<file path="config.mk">
export PLATFORM = asap7
export DESIGN_NAME = simple_comparator
export DESIGN_NICKNAME = d
export VERILOG_FILES = /design/src/rtl/simple_comparator_pkg.sv /design/src/rtl/simple_comparator_core.sv /design/src/rtl/simple_comparator.sv
export SDC_FILE = /design/constraint.sdc
export NUM_CORES = 1
export LEC_CHECK = 0
export ABC_AREA = 0
export BUFFER_PORTS_ARGS = -buffer_cell BUFx2_ASAP7_75t_R
export CORE_AREA = 1 1 5.1 5.3
export CORNER = TC
export CTS_CLUSTER_SIZE = 10
export DETAILED_ROUTE_END_ITERATION = 10
export DIE_AREA = 0 0 6.1 6.3
export PLACE_DENSITY = 0.68
export SKIP_LAST_GASP = 1
export SLEW_MARGIN = 20
export SYNTH_ARGS = -nofsm -noshare
export SYNTH_HDL_FRONTEND = slang
export SYNTH_HIERARCHICAL = 1
export SYNTH_MINIMUM_KEEP_SIZE = 0
export SYNTH_SLANG_ARGS = --single-unit
</file>
<file path="constraint.sdc">
# times in ps, capacitances in fF
create_clock -name clk -period 113 [get_ports clk]
set_input_delay 16.95 -clock clk [delete_from_list [all_inputs] [get_ports clk]]
set_output_delay 16.95 -clock clk [all_outputs]
set_load 1 [all_outputs]
</file>
<file path="src/rtl/simple_comparator_pkg.sv">
// simple_comparator_pkg: shared compare result encoding and default operand width
package simple_comparator_pkg;

    typedef enum logic [1:0] {
        CMP_NONE,
        CMP_EQ,
        CMP_LT,
        CMP_GT
    } cmp_result_t;

    localparam int DEFAULT_WIDTH = 1;

endpackage

</file>
<file path="src/rtl/simple_comparator_core.sv">
// simple_comparator_core: combinational unsigned full-width ordering of a against b
module simple_comparator_core
    import simple_comparator_pkg::*;
#(
    parameter int WIDTH = DEFAULT_WIDTH
) (
    input  logic [WIDTH-1:0] a,
    input  logic [WIDTH-1:0] b,
    output cmp_result_t      result
);

    assign result = (a == b) ? CMP_EQ : (a < b) ? CMP_LT : CMP_GT;

endmodule

</file>
<file path="src/rtl/simple_comparator.sv">
// simple_comparator: registered equal/less/greater compare; mismatch counter built only with SIMPLE_COMPARATOR_STATS_EN
module simple_comparator
    import simple_comparator_pkg::*;
#(
    parameter int WIDTH = DEFAULT_WIDTH,
    parameter int CNT_W = 16
) (
    input  logic             clk,
    input  logic             rst_n,
    input  logic             in_valid,
    input  logic [WIDTH-1:0] input_a,
    input  logic [WIDTH-1:0] input_b,
    output logic             out_valid,
    output logic             res,
    output logic             res_lt,
    output logic             res_gt,
    output logic [CNT_W-1:0] mismatch_cnt
);

    cmp_result_t cmp;

    simple_comparator_core #(.WIDTH(WIDTH)) u_core (
        .a     (input_a),
        .b     (input_b),
        .result(cmp)
    );

    // Capture one-hot flags on each accepted compare and hold them while idle
    always_ff @(posedge clk or negedge rst_n) begin
        if (!rst_n) begin
            out_valid <= 1'b0;
            res       <= 1'b0;
            res_lt    <= 1'b0;
            res_gt    <= 1'b0;
        end else begin
            out_valid <= in_valid;
            if (in_valid) begin
                res    <= cmp == CMP_EQ;
                res_lt <= cmp == CMP_LT;
                res_gt <= cmp == CMP_GT;
            end
        end
    end

`ifdef SIMPLE_COMPARATOR_STATS_EN
    // Saturating count of accepted compares whose operands differ
    always_ff @(posedge clk or negedge rst_n) begin
        if (!rst_n)
            mismatch_cnt <= '0;
        else if (in_valid && cmp != CMP_EQ && mismatch_cnt != {CNT_W{1'b1}})
            mismatch_cnt <= mismatch_cnt + 1'b1;
    end
`else
    assign mismatch_cnt = '0;
`endif

endmodule

</file>
<file path="asap7_excerpts/config.mk">
# Excerpt of asap7/config.mk
# A value set with ?= is a default, which the design's own settings replace.
export DONT_USE_CELLS          = *x1p*_ASAP7* *xp*_ASAP7*
export DONT_USE_CELLS          += SDF* ICG*
export IO_PLACER_H             ?= M4
export IO_PLACER_V             ?= M5
export MIN_ROUTING_LAYER       ?= M2
export MIN_CLK_ROUTING_LAYER   ?= M4
export MAX_ROUTING_LAYER       ?= M7
</file>
<file path="asap7_excerpts/tech.lef">
# Excerpt of asap7/lef/asap7_tech_1x_201209.lef
LAYER M1
  TYPE ROUTING ;
  DIRECTION VERTICAL ;
  PITCH 0.036 ;
  WIDTH 0.018 ;
END M1
LAYER M2
  TYPE ROUTING ;
  DIRECTION HORIZONTAL ;
  WIDTH 0.018 ;
  PITCH 0.045 0.036 ;
END M2
LAYER M3
  TYPE ROUTING ;
  DIRECTION VERTICAL ;
  PITCH 0.036 ;
  WIDTH 0.018 ;
END M3
LAYER M4
  TYPE ROUTING ;
  DIRECTION HORIZONTAL ;
  PITCH 0.048 ;
  WIDTH 0.024 ;
END M4
LAYER M5
  TYPE ROUTING ;
  DIRECTION VERTICAL ;
  PITCH 0.048 ;
  WIDTH 0.024 ;
END M5
LAYER M6
  TYPE ROUTING ;
  DIRECTION HORIZONTAL ;
  PITCH 0.064 ;
  WIDTH 0.032 ;
END M6
LAYER M7
  TYPE ROUTING ;
  DIRECTION VERTICAL ;
  PITCH 0.064 ;
  WIDTH 0.032 ;
  TYPE ROUTING ;
  DIRECTION VERTICAL ;
END M7
# Excerpt of asap7/lef/asap7sc7p5t_28_R_1x_220121a.lef
SITE asap7sc7p5t
  CLASS CORE ;
  SIZE 0.054 BY 0.270 ;
END asap7sc7p5t
</file>
<file path="asap7_excerpts/setRC.tcl">
# Excerpt of asap7/setRC.tcl
# Resistance in kohm and capacitance in fF, per um of wire. Final timing uses extracted values instead.
set_layer_rc -layer M2 -resistance 4.62311E-02 -capacitance 1.84542E-01
set_layer_rc -layer M3 -resistance 3.63251E-02 -capacitance 1.53955E-01
set_layer_rc -layer M4 -resistance 2.03083E-02 -capacitance 1.89434E-01
set_layer_rc -layer M5 -resistance 1.93005E-02 -capacitance 1.71593E-01
set_layer_rc -layer M6 -resistance 1.18619E-02 -capacitance 1.76146E-01
set_layer_rc -layer M7 -resistance 1.25311E-02 -capacitance 1.47030E-01
set_wire_rc -signal -resistance 3.23151E-02 -capacitance 1.73323E-01
set_wire_rc -clock -resistance 5.13971E-02 -capacitance 1.44549E-01
</file>
<file path="asap7_excerpts/cells.lib">
/* Excerpt of the cell library that the flow read, with its values unchanged. It holds, for a
   selection of cell families, the type with the most instances after synthesis (run 1). Some cells
   of the worst setup path after layout (run 1) are included. Delay tables are given for some arcs
   of that path, cut to the rows and columns near its slews and loads. Further tables are examples,
   with their first few index points only. All files have the units and conditions of the first.
   Everything else is left out. */
/* asap7/lib/NLDM/asap7sc7p5t_INVBUF_RVT_TT_nldm_220122.lib.gz */
library (asap7sc7p5t_INVBUF_RVT_TT_nldm_211120) {
  delay_model : table_lookup;
  capacitive_load_unit (1,ff);
  leakage_power_unit : "1pW";
  time_unit : "1ps";
  voltage_unit : "1V";
  nom_temperature : 25;
  nom_voltage : 0.7;
  operating_conditions (PVT_0P7V_25C) {
    process : 1;
    temperature : 25;
    voltage : 0.7;
  }
  lu_table_template (delay_template_7x7_x1) {
    variable_1 : input_net_transition;
    variable_2 : total_output_net_capacitance;
  }
  cell (BUFx2_ASAP7_75t_R) {
    area : 0.0729;
    leakage_power () {
      value : 136.426;
    }
    pin (Y) {
      direction : output;
      function : "A";
    }
    pin (A) {
      direction : input;
      capacitance : 0.534279;
      rise_capacitance : 0.534279;
      fall_capacitance : 0.53423;
    }
  }
  cell (BUFx3_ASAP7_75t_R) {
    area : 0.08748;
    pin (Y) {
      direction : output;
      function : "A";
      timing () {
        related_pin : "A";
        timing_sense : positive_unate;
        timing_type : combinational;
        cell_rise (delay_template_7x7_x1) {
          index_1 ("10, 20");
          index_2 ("1.44, 2.88");
          values ( \
            "17.108, 19.5031", \
            "20.3993, 22.7706" \
          );
        }
      }
    }
    pin (A) {
      direction : input;
      capacitance : 0.62959;
      rise_capacitance : 0.62959;
      fall_capacitance : 0.629566;
    }
  }
  cell (INVx1_ASAP7_75t_R) {
    area : 0.04374;
    leakage_power () {
      value : 51.1588;
    }
    pin (Y) {
      direction : output;
      function : "!A";
      timing () {
        related_pin : "A";
        timing_sense : negative_unate;
        timing_type : combinational;
        cell_rise (delay_template_7x7_x1) {
          index_1 ("20, 40");
          index_2 ("0.72, 1.44");
          values ( \
            "11.5932, 15.2686", \
            "15.6899, 20.6986" \
          );
        }
      }
    }
    pin (A) {
      direction : input;
      capacitance : 0.619928;
      rise_capacitance : 0.619928;
      fall_capacitance : 0.619647;
    }
  }
}
/* asap7/lib/NLDM/asap7sc7p5t_SEQ_RVT_TT_nldm_220123.lib */
library (asap7sc7p5t_SEQ_RVT_TT_nldm_220123) {
  lu_table_template (delay_template_7x7) {
    variable_1 : input_net_transition;
    variable_2 : total_output_net_capacitance;
  }
  power_lut_template (passive_power_template_7x1) {
    variable_1 : input_transition_time;
  }
  cell (DFFASRHQNx1_ASAP7_75t_R) {
    area : 0.37908;
    leakage_power () {
      value : 288.555;
    }
    pin (QN) {
      direction : output;
      function : "IQN";
      timing () {
        related_pin : "CLK";
        timing_sense : non_unate;
        timing_type : rising_edge;
        cell_fall (delay_template_7x7) {
          index_1 ("5, 10");
          index_2 ("0.72, 1.44");
          values ( \
            "52.3163, 58.133", \
            "54.0278, 59.8579" \
          );
        }
      }
    }
    pin (CLK) {
      direction : input;
      capacitance : 0.462899;
      rise_capacitance : 0.462899;
      fall_capacitance : 0.461096;
      internal_power () {
        when : "(!D * !RESETN * !SETN * !QN)";
        rise_power (passive_power_template_7x1) {
          index_1 ("5, 10");
          values ( \
            "0.267014, 0.264108" \
          );
        }
      }
    }
    pin (D) {
      direction : input;
      capacitance : 0.561679;
      rise_capacitance : 0.561679;
      fall_capacitance : 0.558755;
    }
    pin (RESETN) {
      direction : input;
      capacitance : 0.73979;
      rise_capacitance : 0.73979;
      fall_capacitance : 0.737324;
    }
    pin (SETN) {
      direction : input;
      capacitance : 1.07945;
      rise_capacitance : 1.07724;
      fall_capacitance : 1.07945;
    }
    ff (IQN,IQNN) {
      clear : "!SETN";
      clocked_on : "CLK";
      next_state : "!D";
      preset : "!RESETN";
    }
  }
}
</file>
; Yosys cells after proc, flatten, opt, wreduce, memory -nomap -nowiden
; Index checks and enable logic that the tools add are counted.
[classes]
magnitude_cmp = 1
eq_ne = 4
mux = 2
[ops]
columns = cell, n
row1 = == test 2 bit (second input constant), 2
row2 = == test 2 x 1 -> 1 bit (second input constant), 1
row3 = 2-to-1 mux 2 bit, 1
row4 = == test 1 bit, 1
row5 = less-than comparator 1 bit, 1
row6 = 2-to-1 mux 1 bit, 1
[word_totals]
reg_bits = 4
in_bits = 5
out_inout_bits = 20
wordCells = 11

; Logic depth before layout (Yosys ltp)
; Gate-level depths: netlist (run 1).
[logic_depth]
depth_word = 4
mapped_depth = 4
ltp_nobuf = 4

; Modules after synthesis
; Netlist (run 1), hierarchy kept.
[modules_own_cells]
columns = module, n_inst, cells_per_inst, area_per_inst_um2, seq_area_each_um2
row1 = simple_comparator, 1, 36, 4.053, 1.516
row2 = simple_comparator_core, 1, 3, 0.306, 0.000

; Worst setup path before layout (run 1)
; OpenSTA, ideal clock, no wires.
[synth_path]
path_type = reg2reg
start = register res_lt (netlist name)
end = register res_lt
setup_ps = 19.0
arrival_time_ps = 97.5
required_time_ps = 94.0
path_slack_ps = -3.5
stages_incl_launch_ff = 3
n_path_buf = 0
period_less_slack_ps = 116.5
path_cell_list = DFFASRHQNx1 > NOR2x1 > AO31x2
[synth_rtl]
columns = element, line_no
row1 = to (signal assigned), simple_comparator.sv:33  ; res_lt <= 1'b0;
row2 = to (signal assigned), simple_comparator.sv:39  ; res_lt <= cmp == CMP_LT;
row3 = to (decl), simple_comparator.sv:15  ; output logic res_lt,

; Worst setup path after layout (run 1)
[layout_path]
start = register res
end = output res
[layout_rtl]
columns = element, line_no
row1 = from (decl), simple_comparator.sv:14  ; output logic res,
row2 = from (signal assigned), simple_comparator.sv:32  ; res <= 1'b0;
row3 = from (signal assigned), simple_comparator.sv:38  ; res <= cmp == CMP_EQ;
; No word-level cell between the ends.

; Use of the excerpt's cells after synthesis (run 1)
[synth_cells_by_type]
columns = lib_cell, n, area_um2
row1 = BUFx2, 16, 1.166
row2 = INVx1, 8, 0.350
row3 = DFFASRHQNx1, 4, 1.516
row4 = other types (9), 11, 1.327
row5 = all cells, 39, 4.359

; Worst setup path after layout (run 1), arc by arc
; Extracted parasitics: loads include the wires, and delays are computed at the effective capacitance, not at the whole load.
[layout_launch]
path_type = reg2out
launch_clock_arrival_ps = 33.8
[layout_path_arcs]
columns = lib_cell, pins, edges, wire_delay_in_ps, input_slew_ps, load_fF, arc_delay_ps
row1 = DFFASRHQNx1, CLK->QN, rise->fall, 0.0, 9.1, 1.36, 58.9
row2 = INVx1, A->Y, fall->rise, 0.1, 26.8, 0.64, 12.5
row3 = BUFx3, A->Y, rise->rise, 0.0, 13.3, 1.11, 17.6
[layout_path_end]
arrival_time_ps = 123.1
required_time_ps = 96.0
path_slack_ps = -27.0

==> run_results.csv, run 1 <==
group,metric,value,unit
global_route,grt_pass1_wl,110,µm
global_route,grt_start_max_net_pins,8,
cells_and_area,instances_no_fill,88,
route,avgRoutedWirePerCell,0.773,µm
cts,cts.sinks,4,
cts,h-tree-depth,1,
synthesis,yosys.area.top_type,"DFFASRHQNx1",
timing,fin_crit_sh,124,%
timing,slew_headroom,89.7,%
route,drc,0,
floorplanning,dieArea,38.4,µm²
cells_and_area,drive_above_1_share,36.2,%
cts,cts-buffers-inserted,3,
power_and_ir_drop,ir_drop,0.00312,V
timing,hold_viol,0,
timing,rsz0062_at_grt,"yes",
timing,worst_pin_slew,33.0,ps
route,ant_nets,0,
synthesis,syn_avg_cell_area,0.112,µm²
timing,fmax,7140,MHz
cells_and_area,seq_area,1.52,µm²
global_route,overflow,0,
cells_and_area,num-fill-cells,101,
synthesis,synthesis.area,4.36,µm²
worst_setup_path,r2r.worst_path.cells,3,
timing,slew_violations,0,
run_status,violations,"setup timing",
timing,skew,0,ps
min_path,min_path_type,"primary input to async pin",
job,drv_cap,0,
global_route,grt_pass1_vias,293,
floorplanning,die_h,6.30,µm
route,drt-pass1-iter-count,1,
timing,min_period,140,ps
worst_setup_path,cp.arrival,123,ps
floorplanning,coreArea,16.4,µm²
power_and_ir_drop,cellPowerDensity,18700,nW/µm²
route,via_count,290,
route,via_per_inst,3.30,
cells_and_area,fin_nets,65,
cells_and_area,diodes,0,
synthesis,syn_inst,39,
worst_setup_path,crit_type,"register to output pin",
synthesis,ys_seq_area_share,34.8,%
place,place_congestion,0.458,
floorplanning,initial_utilization,26.6,%
synthesis,ys_ff_latch,4,
synthesis,ys_types,12,
cts,clkTransAtPathRegs,9,ps
place,dp.cells,80,
worst_setup_path,crit_path_end_kind,"output pin",
place,io_buffers,8,
timing,finalSetupViolations,6,
synthesis,synth_top_area_share,34.8,%
worst_setup_path,crit_required,96,ps
synthesis,yosysWarnings,33,
cts,clkLatencyLatePin,34,ps
place,dp_hpwl,62.9,µm
global_route,grt_usage,2.62,%
cts,cts_tree,"built",
cts,cts_buffer_depth,2,
worst_setup_path,cp-start-kind,"register",
cells_and_area,multi_input_area,1.09,µm²
route,drt_iter0_drc,0,
floorplanning,num_rows,15,
cts,root_buffer,"BUFx2",
timing,worst_slack,-27.0,ps
floorplanning,pin_count,25,
synthesis,synthTopCellsByArea,"DFFASRHQNx1, BUFx2, AO31x2",
cells_and_area,final_util,37.4,%
power_and_ir_drop,p_leak,3.36,nW
worst_setup_path,cp_max_fo,2,
route,totalWireLength,68,µm
floorplanning,die_x,6.10,µm
cells_and_area,area_growth,40.8,%
run_status,status,"finished with violations",
metal layers:
| metal | vias to the layer above | GRT usage (%) | wire, µm |
|---|---|---|---|
| M3 | 30 | 3.82 | 27 |
| M2 | 123 | 3.29 | 16 |
| M4 | 22 | 3.10 | 13 |
| M5 | 0 | 3.26 | 11 |
| M6 | 0 | 0 | 0 |
| M7 | - | 0 | 0 |
| M1 | 115 | - | - |
report_power, final:
part	leakage, nW	switching, W	internal [W]
Sequential	0.665	0.00000155	0.0000359
Combinational	2.49	0.0000173	0.0000180
Clock	0.205	0.0000156	0.0000266
Total	3.36	0.0000345	0.0000805
metrics by stage:
stage	hold slack [ps]	area [µm²]	total power, W	setup TNS [ps]	setup WS [ps]
floorplan	-4.21	5.15	0.0000659	-6.83	-3.42
global placement	11.7	5.47	0.0000667	-26.8	-10.7
detailed placement	11.9	5.47	0.0000670	-30.0	-11.4
CTS	5.73	6.14	0.000116	-147	-28.1
global route	4.40	6.14	0.000121	-171	-32.9
finish	5.85	6.14	0.000115	-142	-27.0
cells in the mapped netlist:
cell,n
DFFASRHQNx1,4
BUFx6f,1
TIEHIx1,1
BUFx2,16
NOR2x1,2
NAND2x1,1
TIELOx1,1
INVx1,8
AO31x2,2
AO21x2,1
XOR2x1,1
AND3x1,1
cell families (layout without fill, tap and decap cells):
family	after synthesis	after routing	synth area share [%]
and+or+nand+nor	4	4	8.03
AOI/OAI and AO/OA	3	3	13.0
xor gates and xnor gates	1	1	4.01
other	2	20	2.01
DFF	4	4	34.8
buffers and inverters	25	26	38.1
registers in the layout, summed over array words and instances, names as in the netlist:
register,count
res_lt,1
out_valid,1
res,1
res_gt,1
placed cells by master (no fill, tap or decap), drive strengths merged:
master,count
AO31,2
TIELO,16
TIEHI,4
NOR2,2
AND3,1
XOR2,1
BUF,18
INV,8
AO21,1
DFFASRHQN,4
NAND2,1
worst max-delay path, cell delays in order (launching register included):
cell and delay (ps):
DFFASRHQNx1 59, INVx1 13, BUFx3 18
worst paths after layout:
path | from | to | slack [ps]
max | res | res | -27
min in group clk | in_valid | out_valid | 14
min | rst_n | res_gt | 6
min reg2reg | res_gt | res_gt | 74
max in group asynchronous | rst_n | res | 92
max reg2reg | res | res | -22
repair_timing:
action / 4_1_cts / 5_1_grt
setup buffers: 2 / 0
endpoints found under the hold margin: 5 / 0
hold buffers: 3 / 0
endpoints found under the setup margin: 6 / 6
resized for setup: 4 / 0
cell type report:
cell class / instances / area share (%)
inverters: 8 / 5.70
tie cells: 20 / 14.3
well taps: 30 / 14.3
repair buffers: 15 / 19.7
multi-input cells: 8 / 17.8
flip-flops and latches: 4 / 24.7
clock buffers: 3 / 3.56
Note: power is estimated with default switching activity, not from simulation.
==> run 2: changes to the inputs <==
REMOVE_ABC_BUFFERS = 1   (was unset)
==> run 2 against run 1 <==
Compared with the run above: the run still ends with setup timing unresolved; flip-flop and latch count did not move; sequential power barely moved; register-to-register slack got worse by 2 ps; routed wire length did not move; final cell count did not move; combinational power barely moved; critical path depth did not move; critical path type unchanged.
==> run_results.csv, run 2 (same netlist as run 1, synthesis figures left out) <==
group,metric,value,unit
run_status,status,"finished with violations",
run_status,violations,"setup timing",
worst_setup_path,r2r_slack,-24,ps
route,ant_nets,0,
global_route,grt_start_max_net_pins,8,
place,dp.cells,80,
place,dp_hpwl,63.7,µm
global_route,overflow,0,
worst_setup_path,cp-start-kind,"register",
cells_and_area,area_growth,40.8,%
global_route,grt_pass1_vias,281,
cts,cts_buffer_depth,2,
place,place_ws,-11.7,ps
floorplanning,die_x,6.10,µm
worst_setup_path,rr_startpoint,"res_lt",
cells_and_area,layout_commonest_cell,"TIELOx1",
worst_setup_path,r2r.worst_path.cells,3,
cells_and_area,fin_nets,65,
cells_and_area,diodes,0,
route,drc,0,
worst_setup_path,crit_path_end_kind,"output pin",
power_and_ir_drop,p_leak,3.35,nW
worst_setup_path,crit_type,"register to output pin",
timing,fin_crit_sh,125,%
floorplanning,coreArea,16.4,µm²
power_and_ir_drop,ir_drop,0.00253,V
timing,hold_viol,0,
worst_setup_path,cp_max_fo,2,
timing,fin_tns_setup,-147,ps
floorplanning,die_h,6.30,µm
floorplanning,pin_count,25,
global_route,grt_pass1_wl,99,µm
floorplanning,num_rows,15,
place,place_congestion,0.478,
worst_setup_path,crit_required,96,ps
cts,cts-buffers-inserted,3,
timing,slew_headroom,90.0,%
route,avgRoutedWirePerCell,0.773,µm
worst_setup_path,cp.arrival,125,ps
cells_and_area,final_cell_mix,"TIELOx1, BUFx2, INVx1, BUFx3",
timing,worst_pin_slew,32.0,ps
timing,worst_slack,-28.8,ps
place,io_buffers,8,
timing,fmax,7050,MHz
floorplanning,dieArea,38.4,µm²
route,totalWireLength,68,µm
timing,skew,0,ps
floorplanning,initial_utilization,26.6,%
power_and_ir_drop,cellPowerDensity,18700,nW/µm²
cells_and_area,num-fill-cells,92,
cells_and_area,instances_no_fill,88,
timing,whs,5.81,ps
cts,clkLatencyLatePin,34,ps
route,drt_iter0_drc,0,
route,drt-pass1-iter-count,1,
cts,clkTransAtPathRegs,9,ps
cts,root_buffer,"BUFx2",
min_path,min_path_type,"primary input to async pin",
cts,cts_tree,"built",
worst_setup_path,r2r_end,"res_lt",
job,drv_cap,0,
cells_and_area,drive_above_1_share,36.2,%
timing,rsz0062_at_grt,"yes",
timing,slew_violations,0,
cts,cts.sinks,4,
timing,finalSetupViolations,6,
timing,min_period,142,ps
route,via_per_inst,3.30,
route,via_count,290,
cts,h-tree-depth,1,
global_route,grt_usage,2.41,%
[run 2: cell counts in the layout (fill, tap and decap cells not counted)]
No cell type changed its count.
[run 2: critical path: stages, from the launching register on]
cell,delay [ps]
DFFASRHQNx1,56
INVx1,15
BUFx3,19
[run 2: layer usage]
metal  track usage, %  up-vias  routed length (µm)
M7                  0        -                   0
M1                  -      112                   -
M3               3.17       30                  26
M5               3.16        0                   9
M2               2.89      126                  16
M6                  0        0                   0
M4               3.33       22                  16
[run 2: worst max path at each step]
stage	to	slack (ps)	cells past startpoint	startpoint
detailed placement	res_gt	-12	4	input_b
global route	res_lt	-33	2	res_lt
global placement	res_gt	-10	4	input_b
CTS	res_gt	-28	2	res_gt
floorplan	res_lt	-3	2	res_lt
finish	res_gt	-29	2	res_gt
[run 2: final cells by class]
| type | count | area, µm² | area share, % |
|---|---|---|---|
| clock buffers | 3 | 0.219 | 3.56 |
| tie cells | 20 | 0.875 | 14.3 |
| inverters | 8 | 0.350 | 5.70 |
| well taps | 30 | 0.875 | 14.3 |
| multi-input cells | 8 | 1.09 | 17.8 |
| repair buffers | 15 | 1.21 | 19.7 |
| flip-flops and latches | 4 | 1.52 | 24.7 |
[run 2: where the power goes]
| part | leakage [nW] | internal (W) | switching [W] |
|---|---|---|---|
| sequential | 0.665 | 0.0000359 | 0.00000172 |
| clock | 0.205 | 0.0000266 | 0.0000155 |
| combinational | 2.49 | 0.0000180 | 0.0000172 |
[run 2: stage by stage]
stage | instance area, µm² | power [W] | utilization [%]
after global routing | 6.14 | 0.000122 | 37.4
after detailed placement | 5.47 | 0.0000671 | 33.3
after global placement | 5.47 | 0.0000667 | 33.3
after CTS | 6.14 | 0.000116 | 37.4
final | 6.14 | 0.000115 | 37.4
after floorplan | 3.83 | 0.0000545 | -
[run 2: repair_timing]
| item | in CTS | in global routing |
|---|---|---|
| hold buffers | 3 | 0 |
| pin swaps | 0 | 0 |
| hold endpoints to repair | 5 | 0 |
| setup buffers | 2 | 0 |
| endpoints found under the setup margin | 6 | 6 |
| gates resized for setup | 4 | 0 |
==> run 3: changes to the inputs <==
--- a/config.mk
+++ b/config.mk
@@ -9,3 +9,5 @@
 export BUFFER_PORTS_ARGS = -buffer_cell BUFx2_ASAP7_75t_R
-export CORE_AREA = 1 1 5.1 5.3
+export CELL_PAD_IN_SITES_DETAIL_PLACEMENT = 1
+export CELL_PAD_IN_SITES_GLOBAL_PLACEMENT = 1
+export CORE_AREA = 1 1 5.3 5.5
 export CORNER = TC
@@ -13,4 +15,4 @@
 export DETAILED_ROUTE_END_ITERATION = 10
-export DIE_AREA = 0 0 6.1 6.3
-export PLACE_DENSITY = 0.68
+export DIE_AREA = 0 0 6.3 6.5
+export PLACE_DENSITY = 0.8
 export REMOVE_ABC_BUFFERS = 1
@@ -20,4 +22,2 @@
 export SYNTH_HDL_FRONTEND = slang
-export SYNTH_HIERARCHICAL = 1
-export SYNTH_MINIMUM_KEEP_SIZE = 0
 export SYNTH_SLANG_ARGS = --single-unit
--- a/constraint.sdc
+++ b/constraint.sdc
@@ -4,2 +4,2 @@
 set_output_delay 16.95 -clock clk [all_outputs]
-set_load 1 [all_outputs]
+set_load 2 [all_outputs]
==> run 3 against run 2 <==
Compared with the run above: the run still ends with setup timing unresolved; synthesized cell count shrank 7.7%; register-to-register slack is essentially flat; sequential power is essentially flat; global-route usage grew 0.19 points; sequential share of layout area grew 0.91 points; combinational power grew 2%.
==> run_results.csv, run 3 <==
group,metric,value,unit
worst_setup_path,crit_type,"register to output pin",
min_path,min_path_type,"primary input to async pin",
cts,h-tree-depth,1,
worst_setup_path,slowest_delay,59,ps
cells_and_area,seq_area,1.52,µm²
cts,clkLatencyLatePin,34,ps
synthesis,ys_types,10,
synthesis,yosys.area.top_type,"DFFASRHQNx1",
route,via_count,272,
power_and_ir_drop,p_switching,0.0000377,W
place,dp_hpwl,62.9,µm
cts,cts.sinks,4,
floorplanning,die_h,6.50,µm
timing,skew,0,ps
floorplanning,initial_utilization,22.6,%
worst_setup_path,crit_path_end_kind,"output pin",
floorplanning,die_x,6.30,µm
cells_and_area,num-fill-cells,126,
cells_and_area,fin_nets,61,
synthesis,syn_inst,36,
power_and_ir_drop,cellPowerDensity,19500,nW/µm²
cells_and_area,final_cell_mix,"TIELOx1, BUFx2, BUFx3",
synthesis,ys_ff_latch,4,
route,drt_iter0_drc,1,
cts,cts_tree,"built",
timing,rsz0062_at_grt,"yes",
route,via_per_inst,3.16,
timing,fmax,7020,MHz
timing,hold_viol,0,
floorplanning,coreArea,18.4,µm²
worst_setup_path,cp-start-kind,"register",
job,drv_cap,0,
timing,slew_headroom,89.3,%
power_and_ir_drop,swShare,32.6,%
synthesis,synthXorXnorAreaFrac,4.20,%
place,dp.cells,77,
global_route,grt_pass1_wl,122,µm
synthesis,yosysWarnings,1,
timing,slew_violations,0,
global_route,overflow,0,
power_and_ir_drop,p_seq_share,32.4,%
cts,root_buffer,"BUFx2",
power_and_ir_drop,p_comb_share,31.0,%
synthesis,synth_commonest_cells,"BUFx2, INVx1, DFFASRHQNx1",
synthesis,synth-compound-area-share,13.3,%
cells_and_area,multi_input_area,0.991,µm²
power_and_ir_drop,power_frac_clock,36.6,%
cts,cts-buffers-inserted,3,
synthesis,syn_avg_cell_area,0.116,µm²
power_and_ir_drop,p_int,0.0000780,W
timing,fin_crit_sh,126,%
global_route,grt_start_max_net_pins,8,
cts,cts_buffer_depth,2,
cells_and_area,drive_above_1_share,35.2,%
synthesis,async_flop_share,100,%
timing,worst_pin_slew,34.4,ps
route,drt-pass1-iter-count,2,
synthesis,synth_top_area_share,36.4,%
cells_and_area,layout_commonest_cell,"TIELOx1",
floorplanning,num_rows,16,
power_and_ir_drop,p_leak,3.02,nW
floorplanning,dieArea,41.0,µm²
synthesis,synthTopCellsByArea,"DFFASRHQNx1, BUFx2, AO31x2",
power_and_ir_drop,ir_drop,0.00363,V
worst_setup_path,cp_cell_sequence,"INVx1, BUFx3",
synthesis,ys.flop_type,"DFFASRHQNx1",
global_route,grt_pass1_vias,325,
worst_setup_path,cp_max_fo,2,
route,totalWireLength,72,µm
place,place_ws,-9.93,ps
place,place_congestion,0.458,
global_route,grt_usage,2.59,%
cells_and_area,area_growth,42.0,%
route,ant_nets,0,
place,io_buffers,8,
run_status,status,"finished with violations",
route,avgRoutedWirePerCell,0.837,µm
synthesis,ys_seq_area_share,36.4,%
floorplanning,pin_count,25,
route,drc,0,
worst_setup_path,crit_required,96,ps
synthesis,synth_fa_ha_area_share,0,%
worst_setup_path,cp.arrival,126,ps
timing,min_period,142,ps
synthesis,synth_comb_area_leader,"buffers and inverters",
cells_and_area,diodes,0,
timing,worst_slack,-29.5,ps
timing,finalSetupViolations,7,
cells_and_area,instances_no_fill,86,
synthesis,synthesis.area,4.17,µm²
cts,clkTransAtPathRegs,9,ps
synthesis,yosysMostFrequentCell,"BUFx2",
worst_setup_path,slowest_stage,"DFFASRHQNx1",
run_status,violations,"setup timing",
synthesis,synth_simple_gate_area_share,6.29,%
==> run 3: cell count changes in the layout (fill, tap and decap cells not counted) <==
cell,change
BUFx3,-1
AND3x1,-1
NAND2x1,-1
XOR2x1,-1
AO21x1,+1
XNOR2x1,+1
NOR2x1,+1
AO21x2,-1
INVx1,-2
==> run 3: cell families after synthesis <==
family,after synthesis
other,2
DFF,4
xor gates and xnor gates,1
buffers and inverters,23
AOI/OAI and AO/OA,3
and+or+nand+nor,3
==> run 3: path summary, 6_finish.rpt <==
check                      startpoint  depth (start not counted)  slack, ps        end
min in group clk              input_a                          2          9     res_gt
max in group asynchronous       rst_n                          3         92     res_gt
setup / recovery               res_lt                          2        -29     res_lt
hold / removal                  rst_n                          3          6  out_valid
hold reg to reg                res_gt                          3         86     res_gt
setup reg to reg               res_lt                          3        -25     res_lt
==> run 3: power groups by stage <==
| stage | logic [W] | registers (W) | clock network [W] |
|---|---|---|---|
| finish | 0.0000359 | 0.0000374 | 0.0000424 |
| global route | 0.0000381 | 0.0000376 | 0.0000457 |
| CTS | 0.0000358 | 0.0000374 | 0.0000435 |
| detailed placement | 0.0000275 | 0.0000387 | 0 |
| global placement | 0.0000272 | 0.0000386 | 0 |
| floorplan | 0.0000176 | 0.0000382 | 0 |
==> run 3: cell type report <==
type	instances	share of cell area, %
Multi-Input combinational cell	7	16.7
Inverter	6	4.43
Clock buffer	3	3.69
Tie cell	20	14.8
Tap cell	32	15.8
Sequential cell	4	25.6
Timing Repair Buffer	14	19.0
==> run 3: repair_timing <==
action | CTS | global route
setup buffers | 3 | 0
setup endpoints to repair | 6 | 7
cloned | 0 | 0
hold buffers | 3 | 0
endpoints found under the hold margin | 5 | 0
gates resized for setup | 4 | 0
==> run 3: routing by layer <==
layer,GRT usage [%],vias up,wire length [µm]
M5,3.59,0,13
M6,0,0,0
M3,3.53,29,27
M4,2.50,16,10
M1,-,102,-
M7,0,-,0
M2,3.80,125,22
==> run 3: stage by stage <==
stage | total power, W | area, µm² | hold WS [ps] | TNS, ps | utilization [%]
detailed placement | 0.0000661 | 5.16 | 11.8 | -20.0 | 28.0
finish | 0.000116 | 5.92 | 5.82 | -172 | 32.1
global route | 0.000121 | 5.92 | 5.39 | -204 | 32.1
global placement | 0.0000658 | 5.16 | 11.7 | -16.1 | 28.0
CTS | 0.000117 | 5.92 | 5.14 | -175 | 32.1
floorplan | 0.0000558 | 3.65 | -4.21 | -6.96 | -
==> run 3: worst max-delay path, delay by kind of cell (launching register included) <==
family                 cells  cell delay, ps
buffers and inverters      2              32
flip-flops                 1              59
